$ cat src/rtl/fsk_pkg.sv
// Shared types and helpers for the FSK receive chain: frame FSM states,
// parity helper and the default bit period used across the demodulator.
package fsk_pkg;

  localparam int FSK_BIT_CYCLES = 1024;

  typedef enum logic [2:0] {
    IDLE,
    START,
    DATA,
    PARITY,
    STOP,
    WAIT_IDLE
  } rx_state_t;

  // Zero-extension to 9 bits does not change the XOR reduction.
  function automatic logic parity_of(input logic [8:0] d);
    return ^d;
  endfunction

endpackage

$ cat src/rtl/fsk_bit_timer.sv
// Bit-period counter for the frame receiver: ticks at the half-bit or
// full-bit terminal count and wraps so consecutive bits stay aligned.
module fsk_bit_timer #(
  parameter int BIT_CYCLES = 1024
) (
  input  logic clk,
  input  logic as_reset_n,
  input  logic clear,
  input  logic half,
  output logic tick
);

  localparam int CNT_W = $clog2(BIT_CYCLES);
  localparam logic [CNT_W-1:0] FULL_LAST = CNT_W'(BIT_CYCLES - 1);
  localparam logic [CNT_W-1:0] HALF_LAST = CNT_W'(BIT_CYCLES / 2 - 1);

  logic [CNT_W-1:0] cnt;

  always_ff @(posedge clk or negedge as_reset_n) begin
    if (!as_reset_n) begin
      cnt <= '0;
    end else if (clear || cnt == FULL_LAST) begin
      cnt <= '0;
    end else begin
      cnt <= cnt + 1'b1;
    end
  end

  assign tick = (cnt == (half ? HALF_LAST : FULL_LAST));

endmodule

$ cat src/rtl/fsk_frame_rx.sv
// Asynchronous serial frame receiver behind the FSK demodulator: start,
// LSB-first data, optional parity, one stop bit, single-entry output register.
module fsk_frame_rx
  import fsk_pkg::*;
#(
  parameter int BIT_CYCLES = FSK_BIT_CYCLES,
  parameter int DATA_BITS  = 8,
  parameter int PARITY_EN  = 1,
  parameter int PARITY_ODD = 0
) (
  input  logic                 clk,
  input  logic                 as_reset_n,
  input  logic                 carrier_present,
  input  logic                 rx_bit,
  output logic [DATA_BITS-1:0] rx_data,
  output logic                 rx_valid,
  input  logic                 rx_ready,
  output logic                 parity_err,
  output logic                 frame_err,
  output logic                 overrun,
  output logic                 carrier_err,
  output logic                 busy
);

  localparam int IDX_W = $clog2(DATA_BITS);
  localparam logic [IDX_W-1:0] IDX_LAST = IDX_W'(DATA_BITS - 1);
  localparam logic PAR_EN  = (PARITY_EN != 0);
  localparam logic PAR_ODD = (PARITY_ODD != 0);

  rx_state_t            state, state_n;
  logic                 tick;
  logic                 deliver;
  logic                 frame_bad;
  logic                 lost;
  logic [DATA_BITS-1:0] shreg;
  logic [IDX_W-1:0]     idx;
  logic                 perr_q;

  fsk_bit_timer #(
    .BIT_CYCLES(BIT_CYCLES)
  ) u_timer (
    .clk       (clk),
    .as_reset_n(as_reset_n),
    .clear     (state_n != state),
    .half      (state == START),
    .tick      (tick)
  );

  always_ff @(posedge clk or negedge as_reset_n) begin
    if (!as_reset_n) begin
      state <= IDLE;
    end else begin
      state <= state_n;
    end
  end

  // Carrier loss outranks any sample taken in the same cycle.
  always_comb begin
    state_n   = state;
    deliver   = 1'b0;
    frame_bad = 1'b0;
    lost      = 1'b0;
    case (state)
      IDLE: begin
        if (carrier_present && !rx_bit) state_n = START;
      end
      START: begin
        if (!carrier_present) begin
          state_n = IDLE;
          lost    = 1'b1;
        end else if (tick) begin
          state_n = rx_bit ? IDLE : DATA;
        end
      end
      DATA: begin
        if (!carrier_present) begin
          state_n = IDLE;
          lost    = 1'b1;
        end else if (tick && idx == IDX_LAST) begin
          state_n = PAR_EN ? PARITY : STOP;
        end
      end
      PARITY: begin
        if (!carrier_present) begin
          state_n = IDLE;
          lost    = 1'b1;
        end else if (tick) begin
          state_n = STOP;
        end
      end
      STOP: begin
        if (!carrier_present) begin
          state_n = IDLE;
          lost    = 1'b1;
        end else if (tick) begin
          if (rx_bit) begin
            deliver = 1'b1;
            state_n = IDLE;
          end else begin
            frame_bad = 1'b1;
            state_n   = WAIT_IDLE;
          end
        end
      end
      WAIT_IDLE: begin
        if (!carrier_present || rx_bit) state_n = IDLE;
      end
      default: state_n = IDLE;
    endcase
  end

  assign carrier_err = lost;
  assign busy        = (state != IDLE);

  always_ff @(posedge clk or negedge as_reset_n) begin
    if (!as_reset_n) begin
      shreg  <= '0;
      idx    <= '0;
      perr_q <= 1'b0;
    end else begin
      if (state == DATA && carrier_present && tick) begin
        shreg <= {rx_bit, shreg[DATA_BITS-1:1]};
        idx   <= idx + 1'b1;
      end else if (state != DATA) begin
        idx <= '0;
      end
      if (state == PARITY && carrier_present && tick) begin
        perr_q <= ((parity_of(9'(shreg)) ^ rx_bit) != PAR_ODD);
      end else if (state == START) begin
        perr_q <= 1'b0;
      end
    end
  end

  // Output register: hold the pending word until accepted, drop newcomers.
  always_ff @(posedge clk or negedge as_reset_n) begin
    if (!as_reset_n) begin
      rx_data    <= '0;
      rx_valid   <= 1'b0;
      parity_err <= 1'b0;
      frame_err  <= 1'b0;
      overrun    <= 1'b0;
    end else begin
      frame_err <= frame_bad;
      overrun   <= 1'b0;
      if (deliver) begin
        if (!rx_valid || rx_ready) begin
          rx_data    <= shreg;
          parity_err <= perr_q;
          rx_valid   <= 1'b1;
        end else begin
          overrun <= 1'b1;
        end
      end else if (rx_valid && rx_ready) begin
        rx_valid <= 1'b0;
      end
    end
  end

endmodule

$ cat config.mk
export PLATFORM = asap7
export DESIGN_NAME = fsk_frame_rx
export DESIGN_NICKNAME = d
export VERILOG_FILES = /design/src/rtl/fsk_pkg.sv /design/src/rtl/fsk_bit_timer.sv /design/src/rtl/fsk_frame_rx.sv
export SDC_FILE = /design/constraint.sdc
export NUM_CORES = 1
export LEC_CHECK = 0
export ABC_AREA = 0
export BUFFER_PORTS_ARGS = -buffer_cell BUFx2_ASAP7_75t_R
export CAP_MARGIN = 40
export CORE_MARGIN = 1
export CORE_UTILIZATION = 35
export CORNER = TC
export CTS_BUF_LIST = BUFx4_ASAP7_75t_R
export CTS_CLUSTER_SIZE = 40
export DETAILED_ROUTE_END_ITERATION = 8
export PLACE_DENSITY = 0.66
export SYNTH_ARGS = -nofsm -noshare
export SYNTH_HDL_FRONTEND = slang
export SYNTH_HIERARCHICAL = 1
export SYNTH_MINIMUM_KEEP_SIZE = 0
export SYNTH_SLANG_ARGS = --single-unit
$ cat constraint.sdc
# times in ps, capacitances in fF
create_clock -name clk -period 468 [get_ports clk]
set_input_delay 23.4 -clock clk [delete_from_list [all_inputs] [get_ports clk]]
set_output_delay 23.4 -clock clk [all_outputs]
set_load 2 [all_outputs]
==> results.py, run 1 <==
metrics = {
    "status": {
        "status": "finished clean",
    },
    "clock_tree": {
        "htreeDepth": 2,
        "insertion_delay_ps": 55,
        "clock-root-buffer": "BUFx4_ASAP7_75t_R",
        "tritoncts.num_buffers": 5,
        "cts.sink_count": 37,
        "cts_repair_resize_count": 0,
        "clk_pin_slew_worst_paths_ps": 22,
        "clk_path_buf_depth": 2,
        "cts_tree": "built",
    },
    "sta": {
        "worst_slew_margin_rel_pct": 50.6,
        "timing.hold.ws_ps": 6.23,
        "grt_setup_unrepaired": "false",
        "achievable-frequency_mhz": 2220,
        "finalCritPeriodShare_pct": 96.2,
        "fin_setup_tns_ps": 0,
        "setup_viol_count_final": 0,
        "drv_slew": 0,
        "worst_margin_slew_ps": 158,
        "period_minus_slack_ps": 450,
        "clock_tree_skew_after_final_layout_ps": 2.97,
        "timing.final.hold_violations": 0,
    },
    "pwr": {
        "power.density_cell_area_mw_per_mm2": 4330,
        "share_comb_of_total_power_pct": 18.9,
        "power.internal_mw": 0.0988,
        "peakVddDrop_v": 0.00128,
        "switching_power_mw": 0.0496,
        "sw_share_pct": 33.4,
        "power.share.sequential_pct": 44.9,
        "clock_power_share_pct": 36.2,
        "p_leak_nw": 25.6,
    },
    "global_route": {
        "grt_use_total_pct": 4.59,
        "first_global_vias": 1625,
        "grt_max_degree": 38,
        "grt_overflow": 0,
        "grt_pass1_wl_um": 741,
    },
    "placed_design": {
        "place.detailed.instances": 307,
        "globalplace.congestion": 0.567,
        "dpl.hpwl_um": 323,
        "io_buffer_count": 18,
    },
    "yosys": {
        "yosysSeqAreaShare_pct": 49.2,
        "syn-instance-count": 186,
        "synth_seq_cells": 37,
        "yosysUniqueCellTypes": 30,
        "synth_most_common_cell": "DFFASRHQNx1_ASAP7_75t_R",
        "post_synth_most_frequent_cells": "37 x DFFASRHQNx1_ASAP7_75t_R, 20 x INVx1_ASAP7_75t_R, 17 x AND2x2_ASAP7_75t_R",
        "syn_area_um2": 28.5,
        "synthTopCellsByArea": "DFFASRHQNx1_ASAP7_75t_R 49%, AND2x2_ASAP7_75t_R 5.2%, OA21x2_ASAP7_75t_R 4.7%, NAND2x1_ASAP7_75t_R 4.6%, XNOR2x2_ASAP7_75t_R 4.5%",
        "most_area_hungry_cell_type_in_the_yosys_netlist": "DFFASRHQNx1_ASAP7_75t_R",
        "synthFlopType": "DFFASRHQNx1_ASAP7_75t_R",
        "async_reset_ff_share_pct": 100,
        "yosysWarningCount": 33,
        "syn_area_per_cell_um2": 0.153,
        "post-synth-top-area-fraction_pct": 49.2,
    },
    "critical_path": {
        "critical_path_arrival_ps": 489,
        "path_class": "reg -> reg",
        "worstPathMaxFanout": 10,
        "worst_r2r_path_depth": 10,
        "worst_ep_required_time_ps": 507,
        "critical_path.endpoint_type": "flip-flop",
        "crit_path_start_kind": "flip-flop",
    },
    "final_layout": {
        "flow.area_growth_from_synthesis_pct": 20.4,
        "drive_above_1_share_pct": 37.9,
        "n_antenna_cell": 0,
        "nFillCells": 436,
        "non_filler_cells_in_the_finished_layout": 319,
        "utilization_pct": 42.9,
        "final_nets": 257,
    },
    "die": {
        "design.die.area_um2": 121,
        "floorplan.die.width_um": 11.0,
        "core_um2": 79.9,
        "core.rowCount": 33,
        "pin_count": 19,
        "chipHeight_um": 11.0,
        "floorplan.initialDensity_pct": 35.7,
    },
    "worst_hold_path": {
        "min_delay_path_depth": 3,
        "worst_hold_path_type": "in -> reg",
    },
    "route": {
        "antenna_left": 0,
        "post-route-drc-count": 0,
        "wl_per_cell_um": 1.36,
        "post_drt_via_cell_ratio": 5.68,
        "drt_first_pass_iters": 4,
        "dr_total_vias": 1812,
        "drtIter0Drc": 46,
        "wirelength_um": 433,
    },
    "job": {
        "max_cap_viol": 0,
    },
}
critical path: stages (launching register included):
cell                     delay (ps)
DFFASRHQNx1_ASAP7_75t_R          74
OR5x1_ASAP7_75t_R                54
OR3x1_ASAP7_75t_R                41
NOR2x1_ASAP7_75t_R               29
NAND2x1_ASAP7_75t_R              16
OR4x2_ASAP7_75t_R                57
OR4x1_ASAP7_75t_R                51
AND4x1_ASAP7_75t_R               22
AO221x2_ASAP7_75t_R              38
INVx3_ASAP7_75t_R                17
AND3x2_ASAP7_75t_R               31
logic make-up after synthesis:
family | Yosys count | synth area share [%]
AND/OR/NAND/NOR | 69 | 22.5
flip-flops | 37 | 49.2
buffers and inverters | 28 | 6.19
other | 2 | 0.307
AO/OA/AOI/OAI | 38 | 15.0
XOR/XNOR | 12 | 6.76
registers in the layout, indices dropped and copies added (netlist names):
| signal | flops |
|---|---|
| state | 3 |
| u_timer/cnt | 10 |
| parity_err | 1 |
| shreg | 8 |
| rx_data | 8 |
| rx_valid | 1 |
| idx | 3 |
| overrun | 1 |
| frame_err | 1 |
| perr_q | 1 |
cell type report:
cell class	instances	area [um2]	area share [%]
sequential	37	14.0	40.9
multi-input combinational	119	12.6	36.8
timing repair buffer	30	2.30	6.72
tap	66	1.92	5.61
tie	37	1.62	4.72
inverter	22	1.09	3.19
clock buffer	5	0.510	1.49
clock inverter	3	0.204	0.595
placed cells by master (no fill, tap or decap), types with 2 or more instances in the layout:
| cell | count |
|---|---|
| OR4x2_ASAP7_75t_R | 4 |
| NAND2x1_ASAP7_75t_R | 15 |
| AND3x1_ASAP7_75t_R | 12 |
| BUFx2_ASAP7_75t_R | 22 |
| AO21x1_ASAP7_75t_R | 4 |
| TIEHIx1_ASAP7_75t_R | 37 |
| DFFASRHQNx1_ASAP7_75t_R | 37 |
| AND2x2_ASAP7_75t_R | 17 |
| OA211x2_ASAP7_75t_R | 3 |
| XOR2x2_ASAP7_75t_R | 4 |
| OAI21x1_ASAP7_75t_R | 7 |
| BUFx4_ASAP7_75t_R | 5 |
| OA21x2_ASAP7_75t_R | 13 |
| OR3x1_ASAP7_75t_R | 5 |
| NOR2x1_ASAP7_75t_R | 3 |
| OR2x2_ASAP7_75t_R | 3 |
| AOI21x1_ASAP7_75t_R | 8 |
| AND4x1_ASAP7_75t_R | 4 |
| BUFx3_ASAP7_75t_R | 8 |
| INVx3_ASAP7_75t_R | 3 |
| OR5x1_ASAP7_75t_R | 2 |
| INVx1_ASAP7_75t_R | 19 |
| XNOR2x2_ASAP7_75t_R | 8 |
worst paths after layout:
check / from / end / slack [ps]
worst max-delay path: u_timer/cnt[2] / u_timer/cnt[8] / 18
worst min-delay path: carrier_present / state[1] / 6
worst max register to register: u_timer/cnt[2] / u_timer/cnt[8] / 18
worst min register to register: perr_q / perr_q / 63
max in group asynchronous: as_reset_n / u_timer/cnt[5] / 427
min in group asynchronous: as_reset_n / rx_data[5] / 10
power groups by stage:
stage	Combinational (mW)	Clock (mW)	Sequential, mW
6_report	0.0280	0.0537	0.0667
5_1_grt	0.0297	0.0579	0.0669
4_1_cts	0.0281	0.0546	0.0667
3_5_place_dp	0.0274	0	0.0687
3_3_place_gp	0.0273	0	0.0686
2_1_floorplan	0.0190	0	0.0699
layer usage:
| metal | GRT usage [%] | up-vias | routed length, um |
|---|---|---|---|
| M7 | 0 | - | 0 |
| M6 | 0 | 0 | 0 |
| M5 | 1.77 | 0 | 14 |
| M4 | 1.28 | 12 | 29 |
| M3 | 8.84 | 71 | 205 |
| M2 | 10.6 | 1015 | 184 |
| M1 | - | 714 | - |
metrics by stage:
stage               area (um2)  setup slack [ps]  power (mW)
floorplan                 30.0              1.87      0.0889
global placement          33.3              25.1      0.0959
detailed placement        33.3              19.9      0.0961
CTS                       34.3              19.2       0.149
global route              34.3              5.24       0.154
finish                    34.3              17.9       0.148
what timing repair did:
action | 4_1_cts | 5_1_grt
hold buffers | 4 | 0
endpoints found under the hold margin | 42 | 0
setup buffers | 0 | 0
Note: power is estimated with default switching activity, not from simulation.
==> inputs of run 2 (changes only) <==
Settings changed: ABC_AREA 0 to 1, CORE_MARGIN 1 to 2.5.
==> run 2 against run 1 <==
Effect of this change:
- synthesized area grew 9.6%
- sequential share of layout area decreased by 3.0 points
- clock-buffer cell count grew 1
- largest power group unchanged
==> results.py, run 2 <==
metrics = {
    "worst_hold_path": {
        "worst_hold_path_type": "in -> reg",
    },
    "global_route": {
        "first_global_vias": 1851,
        "grt_use_total_pct": 3.11,
        "grt_max_degree": 38,
        "grt_pass1_wl_um": 860,
        "grt_overflow": 0,
    },
    "placed_design": {
        "globalplace.congestion": 0.527,
        "io_buffer_count": 18,
        "dpl.hpwl_um": 387,
        "place.detailed.instances": 338,
    },
    "yosys": {
        "async_reset_ff_share_pct": 100,
        "synthTopCellsByArea": "DFFASRHQNx1_ASAP7_75t_R 45%, NOR2x1_ASAP7_75t_R 9.8%, XOR2x2_ASAP7_75t_R 5.1%, INVx1_ASAP7_75t_R 4.9%, NAND2x1_ASAP7_75t_R 4.8%",
        "syn-instance-count": 216,
        "synth_most_common_cell": "DFFASRHQNx1_ASAP7_75t_R",
        "yosysUniqueCellTypes": 30,
        "most_area_hungry_cell_type_in_the_yosys_netlist": "DFFASRHQNx1_ASAP7_75t_R",
        "syn_area_per_cell_um2": 0.145,
        "synth_seq_cells": 37,
        "post-synth-top-area-fraction_pct": 44.9,
        "syn_area_um2": 31.2,
        "yosysWarningCount": 33,
        "post_synth_most_frequent_cells": "37 x DFFASRHQNx1_ASAP7_75t_R, 35 x INVx1_ASAP7_75t_R, 35 x NOR2x1_ASAP7_75t_R",
        "yosysSeqAreaShare_pct": 44.9,
        "synthFlopType": "DFFASRHQNx1_ASAP7_75t_R",
    },
    "clock_tree": {
        "post_cts_hold_buffer_count": 3,
        "htreeDepth": 2,
        "clk_path_buf_depth": 2,
        "cts_tree": "built",
        "tritoncts.num_buffers": 5,
        "insertion_delay_ps": 56,
        "cts.sink_count": 37,
        "cts_repair_resize_count": 0,
        "cts.repair_timing.setup_buffer_count": 0,
        "clk_pin_slew_worst_paths_ps": 23,
        "clock-root-buffer": "BUFx4_ASAP7_75t_R",
    },
    "critical_path": {
        "r2r_setup_slack_ps": 42,
        "worst_ep_required_time_ps": 504,
        "cp_slowest_cell": "DFFASRHQNx1_ASAP7_75t_R",
        "reg2reg_to": "u_timer/cnt[9]",
        "path_class": "reg -> reg",
        "start_point_of_the_critical_path": "state[0]",
        "crit_path_start_kind": "flip-flop",
        "timing.critical_path.max_delay_family": "simple AND/OR/NAND/NOR gates",
        "timing.critical_path.buf_inv": 4,
        "worst_r2r_path_depth": 15,
        "worstPathMaxFanout": 9,
        "rr_startpoint": "state[0]",
        "critical_path.endpoint": "u_timer/cnt[9]",
        "critical_path.endpoint_type": "flip-flop",
        "worst_path_largest_cell_delay_ps": 65,
        "worstSetupPathDepth": 15,
        "crit_chain": "INVx2 -> NAND2x1 -> NOR2x1 -> XOR2x2 -> NOR2x1 -> INVx1 -> NAND2x1 -> OR3x1 -> NAND2x1 -> INVx1 -> AOI21x1 -> OAI21x1 -> INVx1 -> OAI21x1 -> AOI21x1",
        "critical_path_arrival_ps": 463,
    },
    "sta": {
        "drv_slew": 0,
        "timing.hold.ws_ps": 10.9,
        "finalCritPeriodShare_pct": 91.0,
        "worst_slew_margin_rel_pct": 48.9,
        "setup_viol_count_final": 0,
        "achievable-frequency_mhz": 2350,
        "period_minus_slack_ps": 426,
        "timing.final.hold_violations": 0,
        "worst_margin_slew_ps": 164,
        "clock_tree_skew_after_final_layout_ps": 4.22,
        "fin_setup_tns_ps": 0,
        "grt_setup_unrepaired": "false",
    },
    "die": {
        "floorplan.die.width_um": 14.4,
        "core.rowCount": 34,
        "core_um2": 86.3,
        "pin_count": 19,
        "chipHeight_um": 14.4,
        "design.die.area_um2": 209,
        "floorplan.initialDensity_pct": 36.2,
    },
    "pwr": {
        "p_leak_nw": 27.2,
        "peakVddDrop_v": 0.00133,
        "power.density_cell_area_mw_per_mm2": 4000,
    },
    "route": {
        "route.m4.wl_um": 28,
        "post-route-drc-count": 0,
        "wl_m2_um": 198,
        "wirelength_um": 492,
        "antenna_left": 0,
        "drtIter0Drc": 41,
        "route.m3.wl_um": 252,
        "post_drt_via_cell_ratio": 5.31,
        "drt_first_pass_iters": 2,
        "wl_per_cell_um": 1.41,
        "dr_total_vias": 1853,
    },
    "final_layout": {
        "n_antenna_cell": 0,
        "nFillCells": 449,
        "biggestRegsByFlops": "u_timer/cnt x10, rx_data x8, shreg x8",
        "largest_register_ff_count": 10,
        "drive_above_1_share_pct": 27.0,
        "max_flop_register": "u_timer/cnt",
        "non_filler_cells_in_the_finished_layout": 349,
        "flow.area_growth_from_synthesis_pct": 18.4,
        "final_cell_mix": "37 x DFFASRHQNx1_ASAP7_75t_R, 37 x TIEHIx1_ASAP7_75t_R, 35 x INVx1_ASAP7_75t_R, 35 x NOR2x1_ASAP7_75t_R, 21 x BUFx2_ASAP7_75t_R",
        "final_nets": 285,
    },
    "job": {
        "max_cap_viol": 0,
    },
    "status": {
        "status": "finished clean",
    },
}
-- run 2: metal layers --
metal	part of all wire, %	vias to the layer above	GRT usage [%]
M1	-	753	-
M2	40	1010	6.64
M3	51	72	6.28
M4	5.7	18	1.22
M5	2.6	0	0.971
M6	0	0	0
M7	0	-	0
-- run 2: final cells by class --
type,instances,area (um2),share of cell area [%]
tie,37,1.62,4.38
sequential,37,14.0,37.9
multi-input combinational,135,14.9,40.3
inverter,39,1.82,4.93
tap,68,1.98,5.36
clock inverter,2,0.117,0.316
timing repair buffer,25,1.88,5.09
clock buffer,6,0.612,1.66
-- run 2: worst min-delay path by stage --
stage               cells after the start        end            start  slack (ps)
finish                                  3  frame_err  carrier_present          11
global route                            3  frame_err  carrier_present          10
CTS                                     3  frame_err  carrier_present           9
detailed placement                      3   rx_valid         rx_ready          59
global placement                        3   rx_valid         rx_ready          59
floorplan                               0  frame_err       as_reset_n           2
-- run 2: worst register-to-register path, stage delays in order (launching register included) --
cell	delay, ps
DFFASRHQNx1_ASAP7_75t_R	65
INVx2_ASAP7_75t_R	12
NAND2x1_ASAP7_75t_R	26
NOR2x1_ASAP7_75t_R	30
XOR2x2_ASAP7_75t_R	41
NOR2x1_ASAP7_75t_R	20
INVx1_ASAP7_75t_R	19
NAND2x1_ASAP7_75t_R	15
OR3x1_ASAP7_75t_R	33
NAND2x1_ASAP7_75t_R	19
INVx1_ASAP7_75t_R	17
AOI21x1_ASAP7_75t_R	16
OAI21x1_ASAP7_75t_R	14
INVx1_ASAP7_75t_R	14
OAI21x1_ASAP7_75t_R	40
AOI21x1_ASAP7_75t_R	24
-- run 2: cell families (layout without fill, tap and decap cells) --
logic type	Yosys count	in the layout	synth area share [%]
simple gates	81	81	26.5
buf+inv	42	72	7.05
compound gates	38	38	13.0
xor+xnor	16	16	8.22
other cells	2	37	0.280
flops	37	37	44.9
-- run 2: stage by stage --
step | power [mW] | setup WS (ps) | area (um2) | utilization, %
finish | 0.148 | 41.9 | 37.0 | 42.8
global route | 0.154 | 17.3 | 37.0 | 42.8
CTS | 0.149 | 39.6 | 37.0 | 42.8
detailed placement | 0.0942 | 40.7 | 36.0 | 41.8
global placement | 0.0939 | 45.9 | 36.0 | 41.8
floorplan | 0.0880 | 12.7 | 32.7 | -
-- run 2: power breakdown --
group          switching, mW  internal [mW]  leakage (nW)
logic                 0.0162         0.0108          20.8
clock network         0.0311         0.0242         0.819
registers            0.00442         0.0611          5.60
==> inputs of run 3 (changes only) <==
Settings changed: CORE_ASPECT_RATIO set to 0.8, SYNTH_HIERARCHICAL 1 to not set, SYNTH_MINIMUM_KEEP_SIZE 0 to not set.
==> run 3 against run 2 <==
Effect of this change:
- register-to-register slack better by 36 ps
- non-clock buffer count down 4
- total power down 1.6%
- clock-buffer cell count down 1
- worst hold slack worse by 3.7 ps
- final area up 0.87%
- critical path depth down 6
- clock power down 3%
- maximum frequency up 9.1%
==> results.py, run 3 <==
metrics = {
    "critical_path": {
        "worst_path_largest_cell_delay_ps": 90,
        "path_class": "reg -> reg",
        "crit_path_start_kind": "flip-flop",
        "critical_path_arrival_ps": 439,
        "critical_path.endpoint_type": "flip-flop",
        "crit_chain": "INVx3 -> NAND3x1 -> AOI21x1 -> NAND2x2 -> NOR2x1 -> AND4x2 -> OAI21x1 -> NAND2x1 -> OAI21x1",
        "most_used_cell_cp": "OAI21x1_ASAP7_75t_R",
        "worst_ep_required_time_ps": 516,
        "worstPathMaxFanout": 18,
        "cp_slowest_cell": "DFFASRHQNx1_ASAP7_75t_R",
    },
    "route": {
        "wl_per_cell_um": 1.49,
        "wirelength_um": 508,
        "dr_total_vias": 1910,
        "drtIter0Drc": 28,
        "drt_first_pass_iters": 2,
        "antenna_left": 0,
        "post_drt_via_cell_ratio": 5.58,
        "post-route-drc-count": 0,
    },
    "die": {
        "core.rowCount": 31,
        "design.die.area_um2": 214,
        "core_um2": 89.5,
        "pin_count": 19,
        "chipHeight_um": 13.6,
        "floorplan.die.width_um": 15.7,
        "floorplan.initialDensity_pct": 36.1,
    },
    "yosys": {
        "yosysSeqAreaShare_pct": 43.4,
        "synthFlopType": "DFFASRHQNx1_ASAP7_75t_R",
        "syn_area_um2": 32.3,
        "yosysUniqueCellTypes": 28,
        "most_area_hungry_cell_type_in_the_yosys_netlist": "DFFASRHQNx1_ASAP7_75t_R",
        "synthTopCellsByArea": "DFFASRHQNx1_ASAP7_75t_R 43%, NAND2x1_ASAP7_75t_R 7.3%, OAI21x1_ASAP7_75t_R 6.1%, AOI211x1_ASAP7_75t_R 5.4%, NOR2x1_ASAP7_75t_R 5.1%",
        "yosysWarningCount": 1,
        "synth_seq_cells": 37,
        "syn-instance-count": 221,
        "syn_area_per_cell_um2": 0.146,
        "async_reset_ff_share_pct": 100,
        "post_synth_most_frequent_cells": "37 x DFFASRHQNx1_ASAP7_75t_R, 35 x INVx1_ASAP7_75t_R, 27 x NAND2x1_ASAP7_75t_R",
        "synth_most_common_cell": "DFFASRHQNx1_ASAP7_75t_R",
        "post-synth-top-area-fraction_pct": 43.4,
    },
    "sta": {
        "worst_slew_margin_rel_pct": 42.4,
        "fin_setup_tns_ps": 0,
        "setup_viol_count_final": 0,
        "finalCritPeriodShare_pct": 83.4,
        "period_minus_slack_ps": 390,
        "timing.final.hold_violations": 0,
        "achievable-frequency_mhz": 2560,
        "worst_margin_slew_ps": 184,
        "grt_setup_unrepaired": "false",
        "drv_slew": 0,
        "clock_tree_skew_after_final_layout_ps": 3.60,
    },
    "clock_tree": {
        "clk_path_buf_depth": 2,
        "tritoncts.num_buffers": 5,
        "htreeDepth": 2,
        "cts.sink_count": 37,
        "clk_pin_slew_worst_paths_ps": 23,
        "insertion_delay_ps": 56,
        "clock-root-buffer": "BUFx4_ASAP7_75t_R",
        "cts_tree": "built",
        "cts.repair_timing.setup_buffer_count": 0,
    },
    "final_layout": {
        "utilization_pct": 41.7,
        "flow.area_growth_from_synthesis_pct": 15.4,
        "non_filler_cells_in_the_finished_layout": 342,
        "final_cell_mix": "37 x DFFASRHQNx1_ASAP7_75t_R, 37 x TIEHIx1_ASAP7_75t_R, 35 x INVx1_ASAP7_75t_R",
        "n_antenna_cell": 0,
        "max_flop_register": "u_timer.cnt",
        "largest_register_ff_count": 10,
        "biggestRegsByFlops": "u_timer.cnt x10, rx_data x8, shreg x8",
        "final_nets": 284,
        "drive_above_1_share_pct": 23.9,
    },
    "pwr": {
        "power.density_cell_area_mw_per_mm2": 3900,
        "peakVddDrop_v": 0.00141,
        "fin_total_pwr_mw": 0.145,
        "p_leak_nw": 26.6,
    },
    "global_route": {
        "grt_max_degree": 38,
        "grt_pass1_wl_um": 843,
        "grt_use_total_pct": 3.01,
        "grt_overflow": 0,
        "first_global_vias": 1791,
    },
    "worst_hold_path": {
        "worst_hold_path_type": "in -> reg",
    },
    "job": {
        "max_cap_viol": 0,
    },
    "placed_design": {
        "place.detailed.instances": 332,
        "globalplace.congestion": 0.540,
        "dpl.hpwl_um": 397,
        "io_buffer_count": 18,
    },
    "status": {
        "status": "finished clean",
    },
}
run 3: worst paths after layout:
kind	to	startpoint	slack (ps)	cells past startpoint
setup / recovery	rx_data[3]	state[0]	78	9
hold / removal	frame_err	rx_bit	7	3
setup reg to reg	rx_data[3]	state[0]	78	9
hold reg to reg	parity_err	perr_q	55	1
max in group asynchronous	idx[1]	as_reset_n	426	2
min in group asynchronous	u_timer.cnt[6]	as_reset_n	9	2
run 3: area by class of cell:
class                   instances  area, um2
clock inverters                 3      0.204
flip-flops and latches         37       14.0
inverters                      39       1.79
fillers                       452       52.2
well taps                      62       1.81
multi-input cells             138       15.8
clock buffers                   5      0.510
tie cells                      37       1.62
repair buffers                 21       1.55
run 3: metrics by stage:
step	hold WS [ps]	setup slack, ps	area, um2
after floorplan	2.24	135	33.9
after global placement	54.1	80.0	36.4
after detailed placement	53.9	79.7	36.4
after CTS	5.53	78.5	37.3
after global routing	6.17	61.4	37.3
final	7.21	77.6	37.3
run 3: cells by family after synthesis:
| logic type | synth area share, % |
|---|---|
| other | 0.135 |
| xor gates and xnor gates | 7.45 |
| DFF | 43.4 |
| buffers and inverters | 7.63 |
| and+or+nand+nor | 23.1 |
| AOI/OAI and AO/OA | 18.2 |
run 3: critical path: cells and delay by family, from the launching register on:
kind	cells	cell delay, ps
AND/OR/NAND/NOR	5	154
AO/OA/AOI/OAI	3	107
flip-flops	1	90
buffers and inverters	1	24
run 3: power breakdown:
| part | internal [mW] | switching, mW | total (mW) | leakage, nW |
|---|---|---|---|---|
| sequential | 0.0610 | 0.00444 | 0.0654 | 5.53 |
| clock | 0.0214 | 0.0320 | 0.0534 | 0.801 |
| combinational | 0.0102 | 0.0163 | 0.0266 | 20.3 |
run 3: metal layers:
| metal | track usage [%] | part of all wire [%] | wire length [um] |
|---|---|---|---|
| M6 | 0 | 0 | 0 |
| M2 | 7.25 | 45 | 229 |
| M4 | 0.773 | 5.5 | 28 |
| M5 | 1.22 | 3.7 | 19 |
| M3 | 5.44 | 45 | 231 |
| M7 | 0 | 0 | 0 |
run 3: timing repair:
item | in CTS | in global routing
endpoints found under the hold margin | 39 | 0
resized for setup | 0 | 0
endpoints found under the setup margin | 0 | 0
hold buffers | 2 | 0
